### config.mk
export PLATFORM = asap7
export DESIGN_NAME = hazard_scoreboard
export DESIGN_NICKNAME = d
export VERILOG_FILES = /design/src/rtl/hazard_scoreboard.sv
export SDC_FILE = /design/constraint.sdc
export NUM_CORES = 1
export LEC_CHECK = 0
export BUFFER_PORTS_ARGS = -buffer_cell BUFx2_ASAP7_75t_R
export CORE_UTILIZATION = 45
export CORNER = BC
export CTS_BUF_LIST = BUFx4_ASAP7_75t_R BUFx8_ASAP7_75t_R BUFx16f_ASAP7_75t_R
export DETAILED_ROUTE_END_ITERATION = 7
export GPL_ROUTABILITY_DRIVEN = 1
export PLACE_DENSITY = 0.73
export SLEW_MARGIN = 15
export SYNTH_ARGS = -nofsm -noshare
export SYNTH_HDL_FRONTEND = slang
export SYNTH_SLANG_ARGS = --single-unit
### constraint.sdc
# times in ps, capacitances in fF
create_clock -name clk -period 460 [get_ports clk]
set_input_delay 92 -clock clk [delete_from_list [all_inputs] [get_ports clk]]
set_output_delay 92 -clock clk [all_outputs]
set_load 1 [all_outputs]
### src/rtl/hazard_scoreboard.sv
// ----------------------------------------------------------------------------
// hazard_scoreboard
//
// Producer-side companion to the forwarding selector. It tracks the register
// writers in the E, M and W stages, owns the HI/LO multiply/divide busy
// window, and decides each cycle whether the instruction in D must stall.
//
// Parameters:
//   MULT_CYCLES  busy cycles after a mult/multu leaves E
//   DIV_CYCLES   busy cycles after a div/divu leaves E
//   CNT_W        md counter width, 2^CNT_W-1 >= max(MULT_CYCLES, DIV_CYCLES)
//
// Ports:
//   clk          rising-edge clock
//   reset        asynchronous active-low reset
//   d_valid      D holds a real instruction (0 = bubble)
//   d_rs, d_rt   source register addresses of the D instruction
//   d_tuse_rs/rt cycles until the source is consumed (0..2), 3 = unused
//   d_dst        destination register, 0 = no write
//   d_tnew       cycles after entering E until the result exists (0..2)
//   d_md_start   mult/multu/div/divu
//   d_md_is_div  with d_md_start: divide
//   d_md_use     mfhi/mflo/mthi/mtlo
//   stall        freeze F/D and inject a bubble into E
//   e/m/w_dst    destination held by each stage
//   e/m_ready    stage result is available for forwarding
//   md_busy      HI/LO unit busy
// ----------------------------------------------------------------------------
module hazard_scoreboard #(
    parameter int unsigned MULT_CYCLES = 5,
    parameter int unsigned DIV_CYCLES  = 10,
    parameter int unsigned CNT_W       = 4
) (
    input  logic       clk,
    input  logic       reset,
    input  logic       d_valid,
    input  logic [4:0] d_rs,
    input  logic [4:0] d_rt,
    input  logic [1:0] d_tuse_rs,
    input  logic [1:0] d_tuse_rt,
    input  logic [4:0] d_dst,
    input  logic [1:0] d_tnew,
    input  logic       d_md_start,
    input  logic       d_md_is_div,
    input  logic       d_md_use,
    output logic       stall,
    output logic [4:0] e_dst,
    output logic [4:0] m_dst,
    output logic [4:0] w_dst,
    output logic       e_ready,
    output logic       m_ready,
    output logic       md_busy
);

    localparam logic [CNT_W-1:0] MultLoad = CNT_W'(MULT_CYCLES);
    localparam logic [CNT_W-1:0] DivLoad  = CNT_W'(DIV_CYCLES);

    // Stage records. W only needs its destination: its tnew is always 0.
    logic [4:0]       e_dst_q, e_dst_d;
    logic [1:0]       e_tnew_q, e_tnew_d;
    logic             e_md_q, e_md_d;
    logic             e_div_q, e_div_d;
    logic [4:0]       m_dst_q, m_dst_d;
    logic [1:0]       m_tnew_q, m_tnew_d;
    logic [4:0]       w_dst_q, w_dst_d;
    logic [CNT_W-1:0] md_cnt_q, md_cnt_d;

    logic rs_hazard;
    logic rt_hazard;
    logic reg_stall;
    logic md_stall;
    logic md_busy_int;

    // E is the newest writer, so a match there hides any older match in M.
    // W is never consulted: its value is always forwardable.
    function automatic logic src_hazard(
        input logic [4:0] src,
        input logic [1:0] tuse,
        input logic [4:0] ex_dst,
        input logic [1:0] ex_tnew,
        input logic [4:0] mem_dst,
        input logic [1:0] mem_tnew
    );
        logic hz;
        hz = 1'b0;
        if ((tuse != 2'd3) && (src != 5'd0)) begin
            if (src == ex_dst) begin
                hz = (ex_tnew > tuse);
            end else if (src == mem_dst) begin
                hz = (mem_tnew > tuse);
            end
        end
        return hz;
    endfunction

    // ------------------------------------------------------------------
    // Stall decision (purely combinational, same cycle)
    // ------------------------------------------------------------------
    always_comb begin
        rs_hazard   = src_hazard(d_rs, d_tuse_rs, e_dst_q, e_tnew_q, m_dst_q, m_tnew_q);
        rt_hazard   = src_hazard(d_rt, d_tuse_rt, e_dst_q, e_tnew_q, m_dst_q, m_tnew_q);
        reg_stall   = d_valid & (rs_hazard | rt_hazard);
        // An md op sitting in E has not loaded the counter yet but already
        // owns HI/LO.
        md_busy_int = (md_cnt_q != '0) | e_md_q;
        md_stall    = d_valid & (d_md_start | d_md_use) & md_busy_int;
        stall       = reg_stall | md_stall;
    end

    // ------------------------------------------------------------------
    // Next-state: records advance every cycle
    // ------------------------------------------------------------------
    always_comb begin
        w_dst_d  = m_dst_q;
        m_dst_d  = e_dst_q;
        m_tnew_d = (e_tnew_q == 2'd0) ? 2'd0 : (e_tnew_q - 2'd1);

        if (stall || !d_valid) begin
            e_dst_d  = 5'd0;
            e_tnew_d = 2'd0;
            e_md_d   = 1'b0;
            e_div_d  = 1'b0;
        end else begin
            e_dst_d  = d_dst;
            e_tnew_d = d_tnew;
            e_md_d   = d_md_start;
            e_div_d  = d_md_start & d_md_is_div;
        end

        // Load wins over decrement.
        if (e_md_q) begin
            md_cnt_d = e_div_q ? DivLoad : MultLoad;
        end else if (md_cnt_q != '0) begin
            md_cnt_d = md_cnt_q - 1'b1;
        end else begin
            md_cnt_d = md_cnt_q;
        end
    end

    always_ff @(posedge clk or negedge reset) begin
        if (!reset) begin
            e_dst_q  <= 5'd0;
            e_tnew_q <= 2'd0;
            e_md_q   <= 1'b0;
            e_div_q  <= 1'b0;
            m_dst_q  <= 5'd0;
            m_tnew_q <= 2'd0;
            w_dst_q  <= 5'd0;
            md_cnt_q <= '0;
        end else begin
            e_dst_q  <= e_dst_d;
            e_tnew_q <= e_tnew_d;
            e_md_q   <= e_md_d;
            e_div_q  <= e_div_d;
            m_dst_q  <= m_dst_d;
            m_tnew_q <= m_tnew_d;
            w_dst_q  <= w_dst_d;
            md_cnt_q <= md_cnt_d;
        end
    end

    // ------------------------------------------------------------------
    // Outputs
    // ------------------------------------------------------------------
    // A $0 writer never advertises a ready result.
    always_comb begin
        e_dst   = e_dst_q;
        m_dst   = m_dst_q;
        w_dst   = w_dst_q;
        e_ready = (e_tnew_q == 2'd0) && (e_dst_q != 5'd0);
        m_ready = (m_tnew_q == 2'd0) && (m_dst_q != 5'd0);
        md_busy = md_busy_int;
    end

endmodule
### asap7_excerpts/config.mk
# Excerpt of asap7/config.mk
# The design's config.mk overrides what is set with ?=.
export DONT_USE_CELLS          = *x1p*_ASAP7* *xp*_ASAP7*
export DONT_USE_CELLS          += SDF* ICG*
export PLACE_DENSITY ?= 0.60
export MIN_ROUTING_LAYER       ?= M2
export MIN_CLK_ROUTING_LAYER   ?= M4
export MAX_ROUTING_LAYER       ?= M7
### asap7_excerpts/tech.lef
# Excerpt of asap7/lef/asap7_tech_1x_201209.lef
LAYER M1
  TYPE ROUTING ;
  DIRECTION VERTICAL ;
  PITCH 0.036 ;
  WIDTH 0.018 ;
END M1
LAYER M2
  TYPE ROUTING ;
  DIRECTION HORIZONTAL ;
  WIDTH 0.018 ;
  PITCH 0.045 0.036 ;
END M2
LAYER M3
  TYPE ROUTING ;
  DIRECTION VERTICAL ;
  PITCH 0.036 ;
  WIDTH 0.018 ;
END M3
LAYER M4
  TYPE ROUTING ;
  DIRECTION HORIZONTAL ;
  PITCH 0.048 ;
  WIDTH 0.024 ;
END M4
LAYER M5
  TYPE ROUTING ;
  DIRECTION VERTICAL ;
  PITCH 0.048 ;
  WIDTH 0.024 ;
END M5
LAYER M6
  TYPE ROUTING ;
  DIRECTION HORIZONTAL ;
  PITCH 0.064 ;
  WIDTH 0.032 ;
END M6
LAYER M7
  TYPE ROUTING ;
  DIRECTION VERTICAL ;
  PITCH 0.064 ;
  WIDTH 0.032 ;
  TYPE ROUTING ;
  DIRECTION VERTICAL ;
END M7
# Excerpt of asap7/lef/asap7sc7p5t_28_R_1x_220121a.lef
SITE asap7sc7p5t
  CLASS CORE ;
  SIZE 0.054 BY 0.270 ;
END asap7sc7p5t
### asap7_excerpts/setRC.tcl
# Excerpt of asap7/setRC.tcl
# kohm/um and fF/um, for estimates until the routed wires are extracted.
set_layer_rc -layer M2 -resistance 4.62311E-02 -capacitance 1.84542E-01
set_layer_rc -layer M3 -resistance 3.63251E-02 -capacitance 1.53955E-01
set_layer_rc -layer M4 -resistance 2.03083E-02 -capacitance 1.89434E-01
set_layer_rc -layer M5 -resistance 1.93005E-02 -capacitance 1.71593E-01
set_layer_rc -layer M6 -resistance 1.18619E-02 -capacitance 1.76146E-01
set_layer_rc -layer M7 -resistance 1.25311E-02 -capacitance 1.47030E-01
set_wire_rc -signal -resistance 3.23151E-02 -capacitance 1.73323E-01
set_wire_rc -clock -resistance 5.13971E-02 -capacitance 1.44549E-01
### asap7_excerpts/cells.lib
/* Excerpt of the cell library that the flow read, with its values unchanged. It holds, for a
   selection of cell families, the type with the most instances after synthesis. It also covers part
   of the worst setup path after layout. Some of that path's arcs have their delay table, with only
   the index points near the path's slews and loads. Of an arc's conditions, only those that set its
   delay on the path are kept. Units and nominal conditions, the same in each file, are given once.
   Everything else is left out. */
/* asap7/lib/NLDM/asap7sc7p5t_AO_RVT_FF_nldm_211120.lib.gz */
library (asap7sc7p5t_AO_RVT_FF_nldm_211120) {
  delay_model : table_lookup;
  capacitive_load_unit (1,ff);
  leakage_power_unit : "1pW";
  time_unit : "1ps";
  voltage_unit : "1V";
  input_threshold_pct_fall : 50;
  input_threshold_pct_rise : 50;
  nom_temperature : 0;
  nom_voltage : 0.77;
  output_threshold_pct_fall : 50;
  output_threshold_pct_rise : 50;
  slew_lower_threshold_pct_fall : 10;
  slew_lower_threshold_pct_rise : 10;
  slew_upper_threshold_pct_fall : 90;
  slew_upper_threshold_pct_rise : 90;
  operating_conditions (PVT_0P77V_0C) {
    process : 1;
    temperature : 0;
    voltage : 0.77;
  }
  lu_table_template (delay_template_7x7_x1) {
    variable_1 : input_net_transition;
    variable_2 : total_output_net_capacitance;
  }
  cell (AO222x2_ASAP7_75t_R) {
    area : 0.17496;
    pin (Y) {
      direction : output;
      function : "(A1 * A2) + (B1 * B2) + (C1 * C2)";
      max_capacitance : 92.16;
      timing () {
        related_pin : "A2";
        timing_sense : positive_unate;
        timing_type : combinational;
        when : "(A1 * B1 * !B2 * C1 * !C2)";
        cell_fall (delay_template_7x7_x1) {
          index_1 ("10, 20");
          index_2 ("1.44, 2.88");
          values ( \
            "32.3345, 35.4821", \
            "34.1767, 37.3149" \
          );
        }
      }
    }
    pin (A1) {
      direction : input;
      capacitance : 0.612009;
    }
    pin (A2) {
      direction : input;
      capacitance : 0.577875;
    }
    pin (B1) {
      direction : input;
      capacitance : 0.608173;
    }
    pin (B2) {
      direction : input;
      capacitance : 0.561761;
    }
    pin (C1) {
      direction : input;
      capacitance : 0.652363;
    }
    pin (C2) {
      direction : input;
      capacitance : 0.609353;
    }
  }
}
/* asap7/lib/NLDM/asap7sc7p5t_INVBUF_RVT_FF_nldm_220122.lib.gz */
library (asap7sc7p5t_INVBUF_RVT_FF_nldm_211120) {
  lu_table_template (delay_template_7x7_x1) {
    variable_1 : input_net_transition;
    variable_2 : total_output_net_capacitance;
  }
  cell (BUFx2_ASAP7_75t_R) {
    area : 0.0729;
    pin (Y) {
      direction : output;
      function : "A";
      max_capacitance : 92.16;
      timing () {
        related_pin : "A";
        timing_sense : positive_unate;
        timing_type : combinational;
        cell_rise (delay_template_7x7_x1) {
          index_1 ("10, 20, 40");
          index_2 ("1.44, 2.88");
          values ( \
            "14.375, 16.6819", \
            "17.1077, 19.4002", \
            "20.8177, 23.184" \
          );
        }
      }
    }
    pin (A) {
      direction : input;
      capacitance : 0.577042;
    }
  }
  cell (INVx1_ASAP7_75t_R) {
    area : 0.04374;
    leakage_power () {
      value : 32.6162;
    }
    pin (Y) {
      direction : output;
      function : "!A";
      max_capacitance : 46.08;
    }
    pin (A) {
      direction : input;
      capacitance : 0.683716;
    }
  }
}
/* asap7/lib/NLDM/asap7sc7p5t_OA_RVT_FF_nldm_211120.lib.gz */
library (asap7sc7p5t_OA_RVT_FF_nldm_211120) {
  lu_table_template (delay_template_7x7_x1) {
    variable_1 : input_net_transition;
    variable_2 : total_output_net_capacitance;
  }
  cell (OA211x2_ASAP7_75t_R) {
    area : 0.11664;
    pin (Y) {
      direction : output;
      function : "(A1 * B * C) + (A2 * B * C)";
      max_capacitance : 92.16;
      timing () {
        related_pin : "A1";
        timing_sense : positive_unate;
        timing_type : combinational;
        cell_fall (delay_template_7x7_x1) {
          index_1 ("5, 10, 20, 40");
          index_2 ("2.88, 5.76, 11.52, 23.04");
          values ( \
            "25.1284, 29.6738, 37.3822, 51.3795", \
            "26.1797, 30.7215, 38.4405, 52.4282", \
            "28.3181, 32.8476, 40.5566, 54.5544", \
            "32.4652, 37.0322, 44.7566, 58.7274" \
          );
        }
      }
    }
    pin (A1) {
      direction : input;
      capacitance : 0.541166;
    }
    pin (A2) {
      direction : input;
      capacitance : 0.570419;
    }
    pin (B) {
      direction : input;
      capacitance : 0.437017;
    }
    pin (C) {
      direction : input;
      capacitance : 0.447261;
    }
  }
  cell (OA33x2_ASAP7_75t_R) {
    area : 0.1458;
    pin (Y) {
      direction : output;
      function : "(A1 * B1) + (A1 * B2) + (A1 * B3) + (A2 * B1) + (A2 * B2) + (A2 * B3) + (A3 * B1) + (A3 * B2) + (A3 * B3)";
      max_capacitance : 92.16;
      timing () {
        related_pin : "A1";
        timing_sense : positive_unate;
        timing_type : combinational;
        when : "(!A2 * !A3 * B1 * B2 * B3)";
        cell_fall (delay_template_7x7_x1) {
          index_1 ("5, 10");
          index_2 ("1.44, 2.88");
          values ( \
            "29.4988, 32.554", \
            "30.4004, 33.4524" \
          );
        }
      }
    }
    pin (A1) {
      direction : input;
      capacitance : 0.578531;
    }
    pin (A2) {
      direction : input;
      capacitance : 0.549407;
    }
    pin (A3) {
      direction : input;
      capacitance : 0.613542;
    }
    pin (B1) {
      direction : input;
      capacitance : 0.612837;
    }
    pin (B2) {
      direction : input;
      capacitance : 0.593412;
    }
    pin (B3) {
      direction : input;
      capacitance : 0.648884;
    }
  }
}
/* asap7/lib/NLDM/asap7sc7p5t_SIMPLE_RVT_FF_nldm_211120.lib.gz */
library (asap7sc7p5t_SIMPLE_RVT_FF_nldm_250407) {
  lu_table_template (delay_template_7x7) {
    variable_1 : input_net_transition;
    variable_2 : total_output_net_capacitance;
  }
  cell (AND3x2_ASAP7_75t_R) {
    area : 0.10206;
    cell_leakage_power : 87.8077;
    leakage_power () {
      value : 87.8077;
    }
    pin (Y) {
      direction : output;
      function : "(A * B * C)";
      max_capacitance : 92.16;
    }
    pin (A) {
      direction : input;
      capacitance : 0.654126;
    }
    pin (B) {
      direction : input;
      capacitance : 0.612335;
    }
    pin (C) {
      direction : input;
      capacitance : 0.645518;
    }
  }
  cell (NOR2x1_ASAP7_75t_R) {
    area : 0.08748;
    pin (Y) {
      direction : output;
      function : "(!A * !B)";
      max_capacitance : 46.08;
      timing () {
        related_pin : "B";
        timing_sense : negative_unate;
        timing_type : combinational;
        cell_rise (delay_template_7x7) {
          index_1 ("20, 40, 80");
          index_2 ("0.72, 1.44");
          values ( \
            "9.11875, 11.9025", \
            "11.4874, 15.1058", \
            "14.5919, 19.3293" \
          );
        }
      }
    }
    pin (A) {
      direction : input;
      capacitance : 1.08944;
    }
    pin (B) {
      direction : input;
      capacitance : 1.10419;
    }
  }
  cell (OR3x1_ASAP7_75t_R) {
    area : 0.08748;
    cell_leakage_power : 72.8067;
    leakage_power () {
      value : 72.8067;
    }
    pin (Y) {
      direction : output;
      function : "(A) + (B) + (C)";
      max_capacitance : 46.08;
      timing () {
        related_pin : "C";
        timing_sense : positive_unate;
        timing_type : combinational;
        cell_fall (delay_template_7x7) {
          index_1 ("5, 10, 20");
          index_2 ("0.72, 1.44, 2.88");
          values ( \
            "19.7481, 22.3152, 26.5745", \
            "20.6325, 23.1986, 27.4568", \
            "22.3352, 24.8895, 29.1497" \
          );
        }
      }
    }
    pin (A) {
      direction : input;
      capacitance : 0.653695;
    }
    pin (B) {
      direction : input;
      capacitance : 0.613187;
    }
    pin (C) {
      direction : input;
      capacitance : 0.646268;
    }
  }
  cell (XNOR2x2_ASAP7_75t_R) {
    area : 0.16038;
    cell_leakage_power : 154.365;
    leakage_power () {
      value : 154.365;
    }
    pin (Y) {
      direction : output;
      function : "(A * B) + (!A * !B)";
      max_capacitance : 92.16;
    }
    pin (A) {
      direction : input;
      capacitance : 1.08224;
    }
    pin (B) {
      direction : input;
      capacitance : 1.01434;
    }
  }
}
/* asap7/lib/NLDM/asap7sc7p5t_SEQ_RVT_FF_nldm_220123.lib */
library (asap7sc7p5t_SEQ_RVT_FF_nldm_220123) {
  cell (DFFASRHQNx1_ASAP7_75t_R) {
    area : 0.37908;
    leakage_power () {
      value : 190.671;
    }
    pin (QN) {
      direction : output;
      function : "IQN";
      max_capacitance : 46.08;
    }
    pin (CLK) {
      direction : input;
      capacitance : 0.503152;
    }
    pin (D) {
      direction : input;
      capacitance : 0.623429;
    }
    pin (RESETN) {
      direction : input;
      capacitance : 0.802909;
    }
    pin (SETN) {
      direction : input;
      capacitance : 1.16446;
    }
    ff (IQN,IQNN) {
      clear : "!SETN";
      clocked_on : "CLK";
      next_state : "!D";
      preset : "!RESETN";
    }
  }
}
# --- The excerpt's cells in the synthesized netlist ---
synth_cell_usage:
  columns: ["cell_type", "count", "total_area_um2"]
  rows:
  - ["DFFASRHQNx1", 25, 9.477]
  - ["INVx1", 20, 0.875]
  - ["XNOR2x2", 8, 1.283]
  - ["AND3x2", 8, 0.816]
  - ["OR3x1", 5, 0.437]
  - ["OA211x2", 4, 0.467]
  - ["NOR2x1", 2, 0.175]
  - ["BUFx2", 2, 0.146]
  - ["AO222x2", 1, 0.175]
  - ["OA33x2", 1, 0.146]
  - ["types not in the excerpt (24)", 51, 6.313]
  - ["total", 127, 20.310]

# --- Cell delays on the worst setup path of the routed design ---
# With extracted wires. A load is pins plus wire; the timer also models wire resistance, so a delay can differ from the table's value at that load.
layout_launch:
  path_kind: "in2out"
  port_arrival_ps: 92.0
layout_arcs:
  columns: ["cell_type", "pins", "edges", "input_wire_delay_ps", "input_transition_ps", "fanout", "output_load_fF", "cell_delay_ps"]
  rows:
  - ["BUFx2", "A to Y", "fall to fall", 0.0, 0.1, 4, 4.60, 16.1]
  - ["AO222x2", "A2 to Y", "fall to fall", 0.3, 15.4, 1, 0.81, 31.9]
  - ["OR3x1", "C to Y", "fall to fall", 0.1, 9.6, 1, 0.76, 20.7]
  - ["OA33x2", "A1 to Y", "fall to fall", 0.1, 8.7, 1, 0.87, 28.9]
  - ["OA211x2", "A1 to Y", "fall to fall", 0.1, 10.3, 10, 8.11, 32.9]
  - ["NOR2x1", "B to Y", "fall to rise", 2.0, 30.2, 1, 0.65, 10.0]
  - ["BUFx2", "A to Y", "rise to rise", 0.0, 12.7, 1, 1.19, 14.7]
layout_capture:
  arrival_time_ps: 250.0
  required_ps: 368.0
  slack_ps: 118.0

==> metrics.csv <==
stage,metric,value,unit
setup_path,Worst Setup SP,d_rs[2],
drt,residual DRC count,0,
drt,DR vias,1433,
global_routing,total track usage,6.51,%
drt,initial drt markers,31,
floorplan,Die W,8.72,um
logic_synthesis,synth cell count leaders,"DFFASRHQNx1, INVx1, AND3x2, XNOR2x2, XOR2x2",
setup_path,"Largest delay share family, worst path",compound AO/OA/AOI/OAI gates,
floorplan,Row Count,24,
finish,layout cell share with drive strength beyond 1,45.9,%
placed_design,Port-buffer cells,45,
setup_path,slowest CP cell,OA211x2,
timing,setup total negative slack,0,ps
finish,antenna cells,0,
setup_path,Register-to-Register Path Depth,5,
timing,Max Fclk,2.92,GHz
logic_synthesis,Yosys top cell area share,46.7,%
timing,Slew Limit Fails,0,
drt,WL M2,128,um
drt,ANT nets after route,0,
logic_synthesis,#FFs+latches synth,25,
logic_synthesis,Mapped Cells,127,
logic_synthesis,mean post-synth cell area,0.160,sq um
setup_path,Worst setup EP type,output pin,
timing,Fin. Hold Viols,0,
finish,Syn-to-layout area delta,28.1,%
pwr,Tot Pwr,252,uW
logic_synthesis,synth unique cells,34,
logic_synthesis,top cell type by total area after synthesis,DFFASRHQNx1,
setup_path,most frequent cell on the critical path,BUFx2,
setup_path,Levels on crit path,7,
timing,crit path time final,342,ps
drt,Via density,5.87,
floorplan,core area,43.0,sq um
logic_synthesis,Area contributors post-synth,"DFFASRHQNx1, XNOR2x2, XOR2x2",
setup_path,crit-path cells,BUFx2 > AO222x2 > OR3x1 > OA33x2 > OA211x2 > NOR2x1 > BUFx2,
global_routing,vias in the first global route,1450,
cts,clock tree from TritonCTS,built,
setup_path,worst-path fanout max,10,
placed_design,placed cell areas,25.6,sq um
logic_synthesis,dominant cell by count in the synthesized netlist,DFFASRHQNx1,
timing,Final Setup Violations,0,
pwr,Sw Ratio,35.9,%
setup_path,Crit path required time,368,ps
logic_synthesis,sequential area share after synthesis,46.7,%
placed_design,DP HPWL,341,um
global_routing,largest net degree at the start of global routing,26,
pwr,leak pwr,12.7,nW
drt,WL M3,209,um
finish,fillcell total,246,
hold_path,worst hold path class,reg -> reg,
finish,Final nets,224,
cts,clk buf depth,2,
cts,"Setup Fix Bufs, Post-CTS",0,
global_routing,GRT overflow,0,
timing,Least-Margin Pin Slew,78.6,ps
run,number of max-cap violations,0,
timing,worst hold margin,46.3,ps
cts,Clock Latency Late Sink,40,ps
hold_path,HP Start,e_div_q,
drt,1st-pass router iterations,2,
setup_path,r2r startpoint,e_dst[2],
logic_synthesis,Synth async-reset ratio,100,%
floorplan,I/O pin count,46,
pwr,PD cells,9690,nW/um^2
hold_path,hold depth,1,
pwr,Seq pwr share,39.2,%
timing,Worst slew margin,75.4,%
status,status,"finished, final reports clean",
drt,WL/cell,1.63,um
cts,H-tree depth,1,
timing,RSZ-0062 raised after global routing,no,
cts,"Reg clk slew, reported paths",18,ps
global_routing,first-pass GRT wire length,646,um
pwr,combinational group share of total power,43.0,%
cts,Num CTS Buffers,3,
drt,DR WL M4,37,um
setup_path,critical path class,in -> out,
setup_path,CP max stage delay,33,ps
finish,Final Instance Area,26.0,sq um
floorplan,die footprint,76.0,sq um
setup_path,CP startpoint kind,input port,
placed_design,GPL Wtd Cong,0.522,
timing,Final Cycle Share,74.4,%
setup_path,CP Buf/Inv Count,2,
cts,CTS sink count,25,
floorplan,Initial Util,47.2,%
cts,CTS Hold Buffers Added,0,
logic_synthesis,top_reg_cell synth,DFFASRHQNx1,
pwr,Clk pwr share,17.8,%
logic_synthesis,cell area after synthesis,20.3,sq um
cts,Root Buffer,BUFx4,
logic_synthesis,YS warnings,1,
pwr,Peak VDD IR,2040,uV
drt,WL final,397,um
floorplan,Die Span Y,8.72,um
pwr,Int Pwr,162,uW
timing,Layout Skew,2.75,ps
setup_path,Critical Path AT,250,ps
pwr,switching power,90.4,uW
cts,Post-CTS Resized,0,
[registers in the layout (all words and copies together), names as in the netlist]
signal and cells:
e_dst 5, m_dst 5, w_dst 5, md_cnt_q 4, e_tnew_q 2, m_tnew_q 2
e_div_q 1, e_md_q 1
[metrics by stage]
| stage | setup slack, ps | utilization (%) | std cells |
|---|---|---|---|
| final | 118 | 60.4 | 244 |
| after global routing | 115 | 60.4 | 244 |
| after global placement | 121 | 59.5 | 240 |
| after CTS | 118 | 60.4 | 244 |
| after floorplan | 153 | - | 151 |
| after detailed placement | 119 | 59.5 | 240 |
[worst register-to-register path, stage by stage (launching register included)]
cell and delay (ps):
DFFASRHQNx1 55, XOR2x2 31, AND5x1 32, OR4x1 15, OA211x2 30, AND4x2 30
[path summary, 6_finish.rpt]
path / end / slack, ps
min in group asynchronous: m_dst[2] / 59
hold reg to reg: md_cnt_q[3] / 46
max in group asynchronous: md_cnt_q[0] / 382
setup / recovery: stall / 118
hold / removal: md_cnt_q[3] / 46
setup reg to reg: e_div_q / 253
[cells in the final DEF (no fill, tap or decap), drive strengths merged, types with 5 or more instances in the layout]
| cell type | count |
|---|---|
| BUF | 49 |
| TIEHI | 25 |
| XOR2 | 10 |
| INV | 21 |
| XNOR2 | 8 |
| OR3 | 5 |
| AND3 | 9 |
| DFFASRHQN | 25 |
[power by group through the flow]
stage                     clock network (mW)  logic (mW)  registers [mW]
after floorplan                            0      0.0931          0.0939
after global placement                     0       0.107          0.0997
after detailed placement                   0       0.109           0.100
after CTS                             0.0454       0.109          0.0987
after global routing                  0.0476       0.113          0.0997
final                                 0.0449       0.108          0.0988
[logic make-up (layout without fill, tap and decap cells)]
family,Yosys count,count (layout),synth area share (%)
and+or+nand+nor,40,40,20.7
DFF,25,25,46.7
buffers and inverters,25,70,6.75
xor gates and xnor gates,18,18,14.5
AOI/OAI and AO/OA,17,17,10.6
adders and majority gates,1,1,0.646
other,1,25,0.215
[layer usage]
metal / track usage [%] / share of wire, % / vias up
M1: - / - / 538
M2: 11.8 / 32 / 786
M3: 14.5 / 53 / 86
M4: 2.90 / 9.3 / 23
M5: 2.41 / 5.5 / 0
M6: 0 / 0 / 0
M7: 0 / 0 / -
[cell type report]
type                    instances  area, sq um  area share, %
repair buffers                 45         3.28           12.6
inverters                      21        0.933           3.59
well taps                      48         1.40           5.38
flip-flops and latches         25         9.48           36.4
clock buffers                   4        0.408           1.57
tie cells                      25         1.09           4.20
multi-input cells              76         9.42           36.2
Power figures use the tool's default switching activity.
